==> src/rtl/loader_pkg.sv <==
// loader_pkg: shared state encoding and stream framing constants for the instruction loader.
package loader_pkg;
    typedef enum logic [2:0] {S_IDLE, S_HDR0, S_HDR1, S_DATA, S_WRITE, S_DONE, S_ERR} state_t;
    localparam int HDR_BYTES      = 2;
    localparam int BYTES_PER_WORD = 4;
endpackage

==> src/rtl/instr_mem_loader_if.sv <==
// instr_mem_loader_if: byte stream in, instruction-memory write port and status out.
interface instr_mem_loader_if #(parameter int POS = 10);
    logic           START;
    logic [7:0]     BYTE_DATA;
    logic           BYTE_VALID;
    logic           BYTE_READY;
    logic           WR_EN;
    logic [POS-1:0] WR_ADDR;
    logic [31:0]    WR_DATA;
    logic           BUSY;
    logic           DONE;
    logic           ERROR;
    modport master (output START, BYTE_DATA, BYTE_VALID,
                    input BYTE_READY, WR_EN, WR_ADDR, WR_DATA, BUSY, DONE, ERROR);
    modport slave  (input START, BYTE_DATA, BYTE_VALID,
                    output BYTE_READY, WR_EN, WR_ADDR, WR_DATA, BUSY, DONE, ERROR);
endinterface

==> src/rtl/byte_packer.sv <==
// byte_packer: assembles little-endian 32-bit words from accepted bytes; word_done flags the completing byte.
module byte_packer
    import loader_pkg::*;
(
    input  logic        CLK,
    input  logic        RESET,
    input  logic        clr,
    input  logic        push,
    input  logic [7:0]  byte_in,
    output logic [31:0] word_next,
    output logic        word_done
);
    logic [1:0]  idx_q, idx_d;
    logic [31:0] shift_q, shift_d;
    always_comb begin
        word_next = {byte_in, shift_q[31:8]};
        word_done = push && idx_q == 2'(BYTES_PER_WORD - 1);
        idx_d     = clr ? 2'd0 : push ? idx_q + 2'd1 : idx_q;
        shift_d   = push ? word_next : shift_q;
    end
    always_ff @(posedge CLK) begin
        if (RESET) begin
            idx_q   <= '0;
            shift_q <= '0;
        end else begin
            idx_q   <= idx_d;
            shift_q <= shift_d;
        end
    end
endmodule

==> src/rtl/instr_mem_loader.sv <==
// instr_mem_loader: parses a counted little-endian byte stream and writes it word by word into instruction memory.
module instr_mem_loader
    import loader_pkg::*;
#(
    parameter int POSICIONES = 1024,
    parameter int POS        = $clog2(POSICIONES)
) (
    input logic               CLK,
    input logic               RESET,
    instr_mem_loader_if.slave bus
);
    localparam logic [16:0] MAX_N = 17'(POSICIONES);
    state_t         state_q, state_d;
    logic [15:0]    n_q, n_d, words_q, words_d, hdr_n;
    logic [POS-1:0] wr_addr_q, wr_addr_d;
    logic [31:0]    wr_data_q, wr_data_d, word_next;
    logic           ready, accept, start_ok, word_done;
    byte_packer u_packer (
        .CLK       (CLK),
        .RESET     (RESET),
        .clr       (start_ok),
        .push      (accept && state_q == S_DATA),
        .byte_in   (bus.BYTE_DATA),
        .word_next (word_next),
        .word_done (word_done)
    );
    always_ff @(posedge CLK) begin
        if (RESET) state_q <= S_IDLE;
        else       state_q <= state_d;
    end
    always_comb begin
        state_d = state_q;
        unique case (state_q)
            S_IDLE, S_DONE, S_ERR: if (bus.START) state_d = S_HDR0;
            S_HDR0:  if (accept) state_d = S_HDR1;
            S_HDR1:  if (accept) state_d = hdr_n == 16'd0 ? S_DONE : {1'b0, hdr_n} > MAX_N ? S_ERR : S_DATA;
            S_DATA:  if (word_done) state_d = S_WRITE;
            S_WRITE: state_d = (words_q + 16'd1) < n_q ? S_DATA : S_DONE;
            default: state_d = S_IDLE;
        endcase
    end
    always_comb begin
        ready          = state_q inside {S_HDR0, S_HDR1, S_DATA};
        start_ok       = bus.START && state_q inside {S_IDLE, S_DONE, S_ERR};
        accept         = ready && bus.BYTE_VALID;
        hdr_n          = {bus.BYTE_DATA, n_q[7:0]};
        bus.BYTE_READY = ready;
        bus.WR_EN      = state_q == S_WRITE;
        bus.BUSY       = state_q inside {S_HDR0, S_HDR1, S_DATA, S_WRITE};
        bus.DONE       = state_q == S_DONE;
        bus.ERROR      = state_q == S_ERR;
        bus.WR_ADDR    = wr_addr_q;
        bus.WR_DATA    = wr_data_q;
    end
    // Address/data are captured on the completing byte so they hold steady between strobes.
    always_comb begin
        n_d       = n_q;
        words_d   = words_q;
        wr_addr_d = wr_addr_q;
        wr_data_d = wr_data_q;
        if (start_ok) begin
            n_d       = '0;
            words_d   = '0;
            wr_addr_d = '0;
        end
        if (accept && state_q == S_HDR0) n_d = {8'h00, bus.BYTE_DATA};
        if (accept && state_q == S_HDR1) n_d = hdr_n;
        if (word_done) begin
            wr_addr_d = POS'(words_q);
            wr_data_d = word_next;
        end
        if (state_q == S_WRITE) words_d = words_q + 16'd1;
    end
    always_ff @(posedge CLK) begin
        if (RESET) begin
            n_q       <= '0;
            words_q   <= '0;
            wr_addr_q <= '0;
            wr_data_q <= '0;
        end else begin
            n_q       <= n_d;
            words_q   <= words_d;
            wr_addr_q <= wr_addr_d;
            wr_data_q <= wr_data_d;
        end
    end
endmodule

==> src/flat_wrapper.sv <==
// flat-port wrapper written by rule: the top's interface ports become plain ports
module instr_mem_loader_flat import loader_pkg::*;
#(
    parameter int POSICIONES = 1024,
    parameter int POS        = $clog2(POSICIONES)
)
  (CLK, RESET, bus_START, bus_BYTE_DATA, bus_BYTE_VALID, bus_BYTE_READY, bus_WR_EN, bus_WR_ADDR, bus_WR_DATA, bus_BUSY, bus_DONE, bus_ERROR);
  instr_mem_loader_if #(.POS(POS)) bus_i ();
  input logic CLK;
  input logic RESET;
  input wire logic [$bits(bus_i.START)-1:0] bus_START;
  input wire logic [$bits(bus_i.BYTE_DATA)-1:0] bus_BYTE_DATA;
  input wire logic [$bits(bus_i.BYTE_VALID)-1:0] bus_BYTE_VALID;
  output wire logic [$bits(bus_i.BYTE_READY)-1:0] bus_BYTE_READY;
  output wire logic [$bits(bus_i.WR_EN)-1:0] bus_WR_EN;
  output wire logic [$bits(bus_i.WR_ADDR)-1:0] bus_WR_ADDR;
  output wire logic [$bits(bus_i.WR_DATA)-1:0] bus_WR_DATA;
  output wire logic [$bits(bus_i.BUSY)-1:0] bus_BUSY;
  output wire logic [$bits(bus_i.DONE)-1:0] bus_DONE;
  output wire logic [$bits(bus_i.ERROR)-1:0] bus_ERROR;
  assign bus_i.START = bus_START;
  assign bus_i.BYTE_DATA = bus_BYTE_DATA;
  assign bus_i.BYTE_VALID = bus_BYTE_VALID;
  assign bus_BYTE_READY = bus_i.BYTE_READY;
  assign bus_WR_EN = bus_i.WR_EN;
  assign bus_WR_ADDR = bus_i.WR_ADDR;
  assign bus_WR_DATA = bus_i.WR_DATA;
  assign bus_BUSY = bus_i.BUSY;
  assign bus_DONE = bus_i.DONE;
  assign bus_ERROR = bus_i.ERROR;
  instr_mem_loader #(.POSICIONES(POSICIONES), .POS(POS)) u_core (.CLK(CLK), .RESET(RESET), .bus(bus_i));
endmodule
==> config.mk <==
export PLATFORM = ihp-sg13g2
export DESIGN_NAME = instr_mem_loader_flat
export DESIGN_NICKNAME = d
export VERILOG_FILES = /design/src/rtl/loader_pkg.sv /design/src/rtl/instr_mem_loader_if.sv /design/src/rtl/byte_packer.sv /design/src/rtl/instr_mem_loader.sv /design/src/flat_wrapper.sv
export SDC_FILE = /design/constraint.sdc
export NUM_CORES = 1
export LEC_CHECK = 0
export ABC_AREA = 1
export BUFFER_PORTS_ARGS = -buffer_cell sg13g2_buf_2
export CORE_MARGIN = 17
export CORE_UTILIZATION = 44
export DETAILED_ROUTE_END_ITERATION = 10
export PLACE_DENSITY = 0.62
export SETUP_SLACK_MARGIN = 0.5
export SLEW_MARGIN = 20
export SYNTH_ARGS = -nofsm -noshare
export SYNTH_HDL_FRONTEND = slang
export SYNTH_SLANG_ARGS = --single-unit
==> constraint.sdc <==
create_clock -name CLK -period 3.18 [get_ports CLK]
set_input_delay 0.636 -clock CLK [delete_from_list [all_inputs] [get_ports CLK]]
set_output_delay 0.636 -clock CLK [all_outputs]
set_load 0.1 [all_outputs]
==> results.rst, run 1 <==
.. list-table::
   :header-rows: 1

   * - Metric
     - Value
   * - Final Hold Viols
     - 0
   * - Final wirelength
     - 15.8 mm
   * - RSZ-0062 raised after global routing
     - no
   * - Average instance area after synthesis
     - 15.8 um2
   * - Main synth FF type
     - sg13g2_dfrbpq_1
   * - Total number of vias
     - 4042
   * - Relative area change from synthesis to final layout
     - 23.3%
   * - Most frequent cells in the layout
     - sg13g2_dfrbpq_1 (103), sg13g2_tiehi (103), sg13g2_a21oi_1 (87), sg13g2_inv_1 (74), sg13g2_nand2_1 (71)
   * - Cells after synthesis
     - 559
   * - Static Leakage
     - 0.599 uW
   * - Number of sinks handled by clock tree synthesis
     - 103
   * - Maximum number of pins on one net before global-route repair
     - 17
   * - Fin cells
     - 751
   * - Routability congestion estimate
     - 0.534
   * - Core area
     - 19700 um2
   * - Cell at the root of the clock tree
     - sg13g2_buf_8
   * - Diode insertion count for antenna repair
     - 0
   * - Arrival time reported for the critical path endpoint
     - 2240 ps
   * - Final critical-path share of the clock period
     - 65.5%
   * - Peak supply drop
     - 11.9 mV
   * - Standard cell with the maximum stage delay on the critical path
     - sg13g2_nand3_1
   * - Min cycle time layout
     - 2080 ps
   * - Final setup slack of the worst path
     - 1100 ps
   * - CP cell instances
     - nand3_1 > nor3_2 > nand4_1 > nor3_2 > nand3_1 > nor2_2 > nand3_1 > xnor2_1 > a22oi_1 > nand2_2 > nand3_1 > a21oi_1
   * - Path type of the worst setup path
     - reg2reg
   * - Crit end category
     - register
   * - Synth Warn #
     - 1
   * - Top-level port count
     - 59
   * - Initial antenna violation count
     - 0
   * - Max Freq
     - 480 MHz
   * - Global-route wire length before repair
     - 26.1 mm
   * - Number of detailed-routing iterations run before antenna repair
     - 4
   * - Die area
     - 30900 um2
   * - Post-route setup TNS
     - 0 ps
   * - Worst-path fanout max
     - 7
   * - Quantity of gates resized following cts
     - 0
   * - Number of global-route vias before repair
     - 4237
   * - Initial core utilization
     - 44.9%
   * - Die height
     - 176 um
   * - Final ANT Viol Nets
     - 0
   * - Number of CTS-inserted buffers
     - 17
   * - Result of the run
     - complete, but fails checks
   * - Clock network latency to the later pin of the worst-skew pair
     - 300 ps
   * - Share of cells above drive strength 1
     - 11.5%
   * - Area fraction of the dominant cell type after synthesis
     - 57.0%
   * - Slew Limit Fails
     - 0
   * - Remaining global-route overflow
     - 0
   * - Hold-fix buffer count after cts
     - 0
   * - Ranking of synthesized cells by area
     - sg13g2_dfrbpq_1 (57%), sg13g2_a21oi_1 (8.9%), sg13g2_o21ai_1 (6.6%), sg13g2_nand2_1 (5.8%), sg13g2_nor2_1 (4.3%)
   * - Max-cap check violation count
     - 0
   * - Total number of H-tree levels
     - 4
   * - Number of flip-flops and latches in the synthesized netlist
     - 103
   * - Post-synthesis sequential area ratio
     - 57.0%
   * - Count of standard-cell rows
     - 37
   * - Slew at the pin closest to its max-slew limit
     - 350 ps
   * - Number of nets in the layout
     - 756
   * - Die X-Extent
     - 176 um
   * - Via density per instance
     - 5.38
   * - Detailed router's first-iteration violation count
     - 218
   * - Pins over their fanout limit
     - 1
   * - Number of buffers on the longest clock path
     - 2
   * - Clock transition at the registers of the reported paths
     - 30 ps
   * - Failing checks
     - max-fanout violations
   * - Per-cell routed wire length
     - 21.1 um
   * - Placed cell count
     - 725
   * - Total standard cell area after synthesis
     - 8850 um2
   * - Setup crit start kind
     - register
   * - Global-route usage over all layers
     - 7.23%
   * - PortBufs
     - 58
   * - Number of failing setup endpoints in the final timing report
     - 0
   * - Skew final
     - 9.84 ps
   * - Delay of the slowest cell on the worst path
     - 270 ps
   * - Tap cell count
     - 0
   * - Worst slew slack as a fraction of its limit
     - 86.0%
   * - Most prevalent standard cell on the critical path
     - sg13g2_nand3_1
   * - Post-DP HPWL
     - 12.2 mm
   * - TritonCTS clock tree
     - built
   * - Required arrival time at the worst endpoint
     - 3340 ps
   * - Count of cell types in the netlist
     - 24
   * - Setup Slack @ Placement
     - 1040 ps
   * - Post-CTS setup-driven buffer insertion count
     - 0
   * - Pwr Density
     - 328 nW/um2
   * - Tightest Hold Check Type
     - reg2reg
   * - DRC Markers
     - 0
   * - Cell accounting for the most synthesized area
     - sg13g2_dfrbpq_1
per-layer routing:
metal	wire, um	track usage, %
Metal2	8160	17.0
Metal5	0	0
Metal3	7450	12.4
Metal4	206	0.0439
power breakdown:
part	total [uW]	internal, uW	switching (uW)
registers	1890	1850	36.1
logic	550	136	414
clock network	1140	761	382
total	3580	2750	832
cell type report:
class / count / area, um2
inverter: 65 / 354
multi-input combinational: 357 / 3160
timing repair buffer: 97 / 811
clock buffer: 17 / 749
sequential: 103 / 5050
fill: 1123 / 8820
tie: 103 / 748
clock inverter: 9 / 49.0
registers in the layout (all words and copies together), names as in the netlist:
name	cells
u_core.bus.WR_DATA	32
u_core.words_q	16
u_core.u_packer.idx_q	2
u_core.n_q	16
u_core.u_packer.shift_q	24
u_core.bus.WR_ADDR	10
u_core.state_q	3
path summary, 6_finish.rpt:
check | startpoint | end | slack, ps | depth (start not counted)
setup / recovery | u_core.words_q[0]$_SDFFE_PP0P_ | u_core.state_q[2]$_SDFFE_PP0P_ | 1100 | 12
hold / removal | u_core.u_packer.shift_q[14]$_SDFFE_PP0P_ | u_core.u_packer.shift_q[14]$_SDFFE_PP0P_ | 290 | 2
setup reg to reg | u_core.words_q[0]$_SDFFE_PP0P_ | u_core.state_q[2]$_SDFFE_PP0P_ | 1100 | 12
hold reg to reg | u_core.u_packer.shift_q[14]$_SDFFE_PP0P_ | u_core.u_packer.shift_q[14]$_SDFFE_PP0P_ | 290 | 2
critical path: cells and delay by family (launching register included):
family	cells	cell delay, ps
AND/OR/NAND/NOR	9	1350
XOR/XNOR	1	150
AO/OA/AOI/OAI	2	200
flip-flops	1	250
cells in the mapped netlist, types with 4 or more instances:
master           instances
sg13g2_dfrbpq_1        103
sg13g2_a21oi_1          87
sg13g2_nand2_1          71
sg13g2_inv_1            65
sg13g2_o21ai_1          64
sg13g2_nor2_1           53
sg13g2_buf_1            29
sg13g2_a22oi_1          28
sg13g2_nand3_1          14
sg13g2_nand2b_1          6
sg13g2_nor3_1            6
sg13g2_xnor2_1           6
sg13g2_nand2_2           5
sg13g2_nor2b_1           4
cell families after synthesis:
kind of cell    after synthesis  synth area share (%)
compound gates              181                  19.2
xor+xnor                      8                  1.31
buf+inv                      98                  7.24
flops                       103                  57.0
other cells                   1                0.0820
simple gates                168                  15.1
stage by stage:
stage                     hold WS (ps)  total power, uW  util, %  instance area (um2)
after floorplan                    266             2330        -                 9590
after global routing               305             3720     55.3                10900
after CTS                          293             3600     55.3                10900
after global placement             278             2440     51.3                10100
final                              288             3580     55.3                10900
after detailed placement           284             2450     51.3                10100
(Power assumes the default switching activity.)
==> run 2, diff against run 1 <==
==> constraint.sdc (replaced) <==
create_clock -name CLK -period 2.16 [get_ports CLK]
set_input_delay 0.432 -clock CLK [delete_from_list [all_inputs] [get_ports CLK]]
set_output_delay 0.432 -clock CLK [all_outputs]
set_load 0.1 [all_outputs]
==> run 2 against run 1 <==
The run still ends with max-fanout violations unresolved. Combinational power increased by 57%. Non-clock buffer count increased by 24. Largest cell class unchanged. Critical path depth rose by 8.
==> results.rst, run 2 (same netlist as run 1, synthesis figures left out) <==
.. list-table::
   :header-rows: 1

   * - Metric
     - Value
   * - Slew at the pin closest to its max-slew limit
     - 332 ps (was 350 ps)
   * - Buffering stage count on the worst path with inverters included
     - 4 (was 0)
   * - CP cell instances
     - nand3_1 > nor3_2 > nand4_1 > buf_1 > buf_1 > buf_1 > buf_1 > nand2_1 > nand2_2 > a21oi_1 > nand2_1 > nand2_1 > nand2_1 > nand2_1 > nand2_1 > nand2_1 > nand2_2 > nand2_2 > nand3_1 > a21oi_1 (was nand3_1 > nor3_2 > nand4_1 > nor3_2 > nand3_1 > nor2_2 > nand3_1 > xnor2_1 > a22oi_1 > nand2_2 > nand3_1 > a21oi_1)
   * - Setup crit start kind
     - register (unchanged)
   * - Die height
     - 176 um (unchanged)
   * - Die X-Extent
     - 176 um (unchanged)
   * - Routability congestion estimate
     - 0.525 (was 0.534)
   * - Number of sinks handled by clock tree synthesis
     - 103 (unchanged)
   * - Final Cell Area
     - 11100 um2 (was 10900 um2)
   * - Max FFs per register
     - 32 (unchanged)
   * - Share of cells above drive strength 1
     - 13.0% (was 11.5%)
   * - TritonCTS clock tree
     - built (unchanged)
   * - Delay of the slowest cell on the worst path
     - 180 ps (was 270 ps)
   * - Slew Limit Fails
     - 0 (unchanged)
   * - Relative area change from synthesis to final layout
     - 25.9% (was 23.3%)
   * - Cell at the root of the clock tree
     - sg13g2_buf_8 (unchanged)
   * - Max-cap check violation count
     - 0 (unchanged)
   * - PortBufs
     - 58 (unchanged)
   * - Maximum number of pins on one net before global-route repair
     - 17 (unchanged)
   * - Routed wire length on Metal3
     - 7.72 mm (was 7.45 mm)
   * - Post-DP HPWL
     - 12.8 mm (was 12.2 mm)
   * - Clock network latency to the later pin of the worst-skew pair
     - 300 ps (about the same)
   * - Pwr Density
     - 478 nW/um2 (was 328 nW/um2)
   * - Most frequent cells in the layout
     - sg13g2_tiehi (103), sg13g2_dfrbpq_1 (99), sg13g2_a21oi_1 (86), sg13g2_inv_1 (74), sg13g2_nand2_1 (68) (was sg13g2_dfrbpq_1 (103), sg13g2_tiehi (103), sg13g2_a21oi_1 (87), sg13g2_inv_1 (74), sg13g2_nand2_1 (71))
   * - Standard cell with the maximum stage delay on the critical path
     - sg13g2_dfrbpq_2 (was sg13g2_nand3_1)
   * - Number of CTS-inserted buffers
     - 17 (unchanged)
   * - Worst-path fanout max
     - 2 (was 7)
   * - DRC Markers
     - 0 (unchanged)
   * - Skew final
     - 2.95 ps (was 9.84 ps)
   * - Remaining global-route overflow
     - 0 (unchanged)
   * - Post-route setup TNS
     - 0 ps (unchanged)
   * - Static Leakage
     - 0.589 uW (was 0.599 uW)
   * - Setup Slack @ Placement
     - 194 ps (was 1040 ps)
   * - Min cycle time layout
     - 1710 ps (was 2080 ps)
   * - Crit end category
     - register (unchanged)
   * - Final critical-path share of the clock period
     - 79.4% (was 65.5%)
   * - Area of placed instances
     - 10200 um2 (was 10100 um2)
   * - Arrival time reported for the critical path endpoint
     - 1890 ps (was 2240 ps)
   * - Max Freq
     - 583 MHz (was 480 MHz)
   * - Total number of H-tree levels
     - 4 (unchanged)
   * - WL Metal4
     - 320 um (was 206 um)
   * - Required arrival time at the worst endpoint
     - 2330 ps (was 3340 ps)
   * - Initial core utilization
     - 44.9% (unchanged)
   * - Number of buffers on the longest clock path
     - 2 (unchanged)
   * - Path type of the worst setup path
     - reg2reg (unchanged)
   * - Largest delay share family, worst path
     - simple AND/OR/NAND/NOR gates (unchanged)
   * - Clock transition at the registers of the reported paths
     - 30 ps (about the same)
   * - Diode insertion count for antenna repair
     - 0 (unchanged)
   * - Global-route wire length before repair
     - 27.0 mm (was 26.1 mm)
   * - Tightest Hold Check Type
     - reg2reg (unchanged)
   * - Critical Path Source
     - u_core.words_q[1]$_SDFFE_PP0P_ (was u_core.words_q[0]$_SDFFE_PP0P_)
   * - Pins over their fanout limit
     - 1 (unchanged)
   * - Fin cells
     - 775 (was 751)
   * - Total number of vias
     - 4103 (was 4042)
   * - Detailed router's first-iteration violation count
     - 204 (was 218)
   * - Peak supply drop
     - 10.5 mV (was 11.9 mV)
   * - Via density per instance
     - 5.29 (was 5.38)
   * - Initial antenna violation count
     - 0 (unchanged)
   * - Placed cell count
     - 729 (was 725)
   * - Final wirelength
     - 16.6 mm (was 15.8 mm)
   * - Most prevalent standard cell on the critical path
     - sg13g2_nand2_1 (was sg13g2_nand3_1)
   * - Worst slew slack as a fraction of its limit
     - 86.8% (was 86.0%)
   * - Number of failing setup endpoints in the final timing report
     - 0 (unchanged)
   * - Result of the run
     - complete, but fails checks (unchanged)
   * - Commonest non-fill, non-tap cell in the layout
     - sg13g2_tiehi
   * - Top-level port count
     - 59 (unchanged)
   * - Global-route usage over all layers
     - 7.59% (was 7.23%)
   * - Origin of the worst min-delay path
     - u_core.u_packer.idx_q[1]$_SDFFE_PP0P_ (was u_core.u_packer.shift_q[14]$_SDFFE_PP0P_)
   * - Number of detailed-routing iterations run before antenna repair
     - 4 (unchanged)
   * - Total power draw
     - 5330 uW (was 3580 uW)
   * - Failing checks
     - max-fanout violations (unchanged)
   * - Number of nets in the layout
     - 780 (was 756)
   * - RSZ-0062 raised after global routing
     - yes (was no)
   * - R2r startpoint
     - u_core.words_q[1]$_SDFFE_PP0P_ (was u_core.words_q[0]$_SDFFE_PP0P_)
   * - Core area
     - 19700 um2 (unchanged)
   * - Final setup slack of the worst path
     - 445 ps (was 1100 ps)
   * - Die area
     - 30900 um2 (unchanged)
   * - Metal2 WL
     - 8.51 mm (was 8.16 mm)
   * - Final Hold Viols
     - 0 (unchanged)
   * - Count of standard-cell rows
     - 37 (unchanged)
   * - Per-cell routed wire length
     - 21.4 um (was 21.1 um)
   * - Tap cell count
     - 0 (unchanged)
   * - Number of global-route vias before repair
     - 4337 (was 4237)
   * - Final ANT Viol Nets
     - 0 (unchanged)
==> run 2: final cells by class <==
class	instances	area, um2
Inverter	65	354
Timing Repair Buffer	121	1000
Tie cell	103	748
Multi-Input combinational cell	357	3190
Clock inverter	9	49.0
Clock buffer	17	749
Sequential cell	103	5050
Fill cell	1118	8590
==> run 2: final timing paths <==
path                                           endpoint  slack [ps]  cells past startpoint
hold reg to reg   u_core.u_packer.idx_q[1]$_SDFFE_PP0P_         290                      2
setup / recovery         u_core.state_q[2]$_SDFFE_PP0P_         450                     20
setup reg to reg         u_core.state_q[2]$_SDFFE_PP0P_         450                     20
hold / removal    u_core.u_packer.idx_q[1]$_SDFFE_PP0P_         290                      2
==> run 2: routing by layer <==
metal	up-vias	GRT usage, %	part of all wire [%]
Metal5	-	0	0
Metal4	0	0	1.9
Metal3	58	12.5	47
Metal2	1789	18.5	51
Metal1	2256	-	-
==> run 2: timing repair <==
item                                    CTS  global route
gates resized for setup                   6             8
endpoints found under the setup margin    6            16
pin swaps                                 7             5
endpoints found under the hold margin     0             0
gates cloned                              0             0
hold buffers                              0             0
setup buffers                            18             2
==> run 2: worst min-delay path: stages, from the launching register on <==
cell	delay, ps
sg13g2_dfrbpq_1	180
sg13g2_a21oi_1	40
sg13g2_nor2_1	30
==> run 2: per-stage QoR <==
stage | utilization (%) | hold WS, ps
global placement | 51.5 | 279
detailed placement | 51.5 | 286
global route | 56.5 | 308
finish | 56.5 | 287
CTS | 56.3 | 294
floorplan | - | 266
==> run 2: report_power, final <==
group	internal, uW	switching (uW)	total (uW)
clock	1120	563	1680
combinational	225	640	864
sequential	2730	56.8	2780
==> run 3, diff against run 2 <==
==> constraint.sdc (replaced) <==
create_clock -name CLK -period 1.75 [get_ports CLK]
set_input_delay 0.35 -clock CLK [delete_from_list [all_inputs] [get_ports CLK]]
set_output_delay 0.35 -clock CLK [all_outputs]
set_load 0.1 [all_outputs]
==> run 3 against run 2 <==
The run ends with max-fanout violations, negative setup slack unresolved. Non-clock buffer count up 33. Clock skew up 17 ps. Register-to-register slack worse by 570 ps. Count of clock-buffer cells in the layout up 6. Global-route usage down 0.37 points. Final area up 5.5%. Wire length up 0.83%. Final cell count up 5.0%. Hold slack worse by 57 ps. Critical path depth down 2. First-iteration DRC count up 3.9%. Largest power group unchanged.
==> results.rst, run 3 (same netlist as run 1, synthesis figures left out) <==
.. list-table::
   :header-rows: 1

   * - Metric
     - Value
   * - CP cell instances
     - buf_1 > nand2_1 > nor2_2 > nand3_1 > xnor2_1 > buf_1 > buf_1 > buf_1 > buf_1 > buf_1 > buf_1 > buf_1 > buf_1 > buf_1 > buf_1 > buf_1 > nand2_1 > a21oi_1 (was nand3_1 > nor3_2 > nand4_1 > buf_1 > buf_1 > buf_1 > buf_1 > nand2_1 > nand2_2 > a21oi_1 > nand2_1 > nand2_1 > nand2_1 > nand2_1 > nand2_1 > nand2_1 > nand2_2 > nand2_2 > nand3_1 > a21oi_1)
   * - Total of fill cells in the finished design
     - 1081 (was 1118)
   * - Maximum number of pins on one net before global-route repair
     - 17 (unchanged)
   * - RSZ-0062 raised after global routing
     - yes (unchanged)
   * - Detailed router's first-iteration violation count
     - 212 (was 204)
   * - Total power draw
     - 7010 uW (was 5330 uW)
   * - Top-level port count
     - 59 (unchanged)
   * - Depth of the worst hold-timing path
     - 2 (unchanged)
   * - Number of CTS-inserted buffers
     - 17 (unchanged)
   * - Total number of vias
     - 4228 (was 4103)
   * - Path type of the worst setup path
     - reg2reg (unchanged)
   * - Multi-input logic area
     - 3290 um2 (was 3190 um2)
   * - Pins over their fanout limit
     - 1 (unchanged)
   * - Die X-Extent
     - 176 um (unchanged)
   * - Worst-path fanout max
     - 6 (was 2)
   * - Area used by sequential logic in the layout
     - 5050 um2 (about the same)
   * - Delay of the slowest cell on the worst path
     - 180 ps (about the same)
   * - DRC Markers
     - 0 (unchanged)
   * - PortBufs
     - 58 (unchanged)
   * - Setup crit start kind
     - register (unchanged)
   * - Max-cap check violation count
     - 0 (unchanged)
   * - Tap cell count
     - 0 (unchanged)
   * - Area of placed instances
     - 10300 um2 (was 10200 um2)
   * - Clock network latency to the later pin of the worst-skew pair
     - 310 ps (was 300 ps)
   * - Crit. path cell count
     - 18 (was 20)
   * - Final wirelength
     - 16.7 mm (was 16.6 mm)
   * - Final setup slack of the worst path
     - -128 ps (was 445 ps)
   * - Failing checks
     - max-fanout violations, negative setup slack (was max-fanout violations)
   * - Global-route usage over all layers
     - 7.22% (was 7.59%)
   * - Worst hold slack
     - 230 ps (was 287 ps)
   * - Number of buffers on the longest clock path
     - 2 (unchanged)
   * - Most frequent cells in the layout
     - sg13g2_tiehi (103), sg13g2_dfrbpq_1 (100), sg13g2_a21oi_1 (81), sg13g2_buf_2 (76), sg13g2_buf_1 (71) (was sg13g2_tiehi (103), sg13g2_dfrbpq_1 (99), sg13g2_a21oi_1 (86), sg13g2_inv_1 (74), sg13g2_nand2_1 (68))
   * - Final ANT Viol Nets
     - 0 (unchanged)
   * - Max Freq
     - 532 MHz (was 583 MHz)
   * - Pwr Density
     - 596 nW/um2 (was 478 nW/um2)
   * - Total number of H-tree levels
     - 4 (unchanged)
   * - Commonest non-fill, non-tap cell in the layout
     - sg13g2_tiehi (unchanged)
   * - Min cycle time layout
     - 1880 ps (was 1710 ps)
   * - Worst slew slack as a fraction of its limit
     - 91.2% (was 86.8%)
   * - Die height
     - 176 um (unchanged)
   * - Metal2 WL
     - 9.10 mm (was 8.51 mm)
   * - Final Cell Area
     - 11800 um2 (was 11100 um2)
   * - Fin cells
     - 814 (was 775)
   * - Per-cell routed wire length
     - 20.5 um (was 21.4 um)
   * - Setup Slack @ Placement
     - 24.6 ps (was 194 ps)
   * - Max FFs per register
     - 32 (unchanged)
   * - Buffering stage count on the worst path with inverters included
     - 12 (was 4)
   * - Number of detailed-routing iterations run before antenna repair
     - 4 (unchanged)
   * - Largest delay share family, worst path
     - buffers and inverters (was simple AND/OR/NAND/NOR gates)
   * - Static Leakage
     - 0.562 uW (was 0.589 uW)
   * - Peak supply drop
     - 16.1 mV (was 10.5 mV)
   * - Placed cell count
     - 745 (was 729)
   * - Clock transition at the registers of the reported paths
     - 30 ps (about the same)
   * - Worst-case reg-to-reg path depth
     - 18 (was 20)
   * - Relative area change from synthesis to final layout
     - 32.9% (was 25.9%)
   * - Number of nets in the layout
     - 813 (was 780)
   * - Uppermost layer routed
     - Metal4 (unchanged)
   * - Routability congestion estimate
     - 0.535 (was 0.525)
   * - Required arrival time at the worst endpoint
     - 1930 ps (was 2330 ps)
   * - Skew final
     - 19.8 ps (was 2.95 ps)
   * - Initial core utilization
     - 44.9% (unchanged)
   * - Remaining global-route overflow
     - 0 (unchanged)
   * - Number of sinks handled by clock tree synthesis
     - 103 (unchanged)
   * - Global-route wire length before repair
     - 25.9 mm (was 27.0 mm)
   * - Via density per instance
     - 5.19 (was 5.29)
   * - Core area
     - 19700 um2 (unchanged)
   * - Cell at the root of the clock tree
     - sg13g2_buf_8 (unchanged)
   * - Standard cell with the maximum stage delay on the critical path
     - sg13g2_dfrbpq_1 (was sg13g2_dfrbpq_2)
   * - Arrival time reported for the critical path endpoint
     - 2050 ps (was 1890 ps)
   * - Crit end category
     - register (unchanged)
   * - Final critical-path share of the clock period
     - 107% (was 79.4%)
   * - Count of standard-cell rows
     - 37 (unchanged)
   * - Final Hold Viols
     - 0 (unchanged)
   * - TritonCTS clock tree
     - built (unchanged)
   * - Post-DP HPWL
     - 12.4 mm (was 12.8 mm)
   * - Routed wire length on Metal3
     - 7.37 mm (was 7.72 mm)
   * - Slew Limit Fails
     - 0 (unchanged)
   * - Most prevalent standard cell on the critical path
     - sg13g2_buf_1 (was sg13g2_nand2_1)
   * - Diode insertion count for antenna repair
     - 0 (unchanged)
   * - Share of cells above drive strength 1
     - 19.3% (was 13.0%)
   * - Slew at the pin closest to its max-slew limit
     - 221 ps (was 332 ps)
   * - Result of the run
     - complete, but fails checks (unchanged)
   * - Die area
     - 30900 um2 (unchanged)
   * - WL Metal4
     - 228 um (was 320 um)
   * - Tightest Hold Check Type
     - in2reg (was reg2reg)
   * - Number of failing setup endpoints in the final timing report
     - 1 (was 0)
   * - Initial antenna violation count
     - 0 (unchanged)
   * - Number of global-route vias before repair
     - 4297 (was 4337)
## run 3: stage by stage
stage                     setup TNS, ps  utilization, %
after floorplan                       0               -
after global routing               -693            59.6
after global placement                0            52.3
after detailed placement              0            52.3
final                              -128            59.6
after CTS                             0            57.2
## run 3: repair_timing
item                       4_1_cts  5_1_grt
setup endpoints to repair       73       88
hold buffers                     0        0
resized for setup               21       54
pin swaps                        3       14
setup buffers                    6       31
## run 3: cell type report
class	instances	area share [%]
clock buffer	23	6.74
sequential	103	42.9
clock inverter	9	0.416
inverter	65	3.25
multi-input combinational	357	28.0
timing repair buffer	154	12.4
tie	103	6.35
## run 3: power by group
part / switching [uW] / internal [uW]
clock: 707 / 1420
combinational: 888 / 539
sequential: 79.2 / 3370
total: 1670 / 5330
## run 3: path summary, 6_finish.rpt
check                                       end                                     start  slack (ps)
min reg2reg  u_core.bus.WR_DATA[2]$_SDFFE_PP0P_  u_core.u_packer.shift_q[10]$_SDFFE_PP0P_         290
max reg2reg      u_core.words_q[5]$_SDFFE_PP0P_            u_core.words_q[0]$_SDFFE_PP0P_        -130
min          u_core.bus.WR_ADDR[0]$_SDFFE_PP0P_                                     RESET         230
max              u_core.words_q[5]$_SDFFE_PP0P_            u_core.words_q[0]$_SDFFE_PP0P_        -130
## run 3: worst register-to-register path: cells and delay by family, from the launching register on
| kind | cells | stage delay [ps] |
|---|---|---|
| flops | 1 | 180 |
| compound gates | 1 | 80 |
| buf+inv | 12 | 940 |
| simple gates | 4 | 390 |
| xor+xnor | 1 | 180 |
## run 3: layer usage
layer | GRT usage, % | up-vias
Metal5 | 0 | -
Metal4 | 0 | 0
Metal3 | 11.7 | 46
Metal2 | 17.8 | 1846
Metal1 | - | 2336
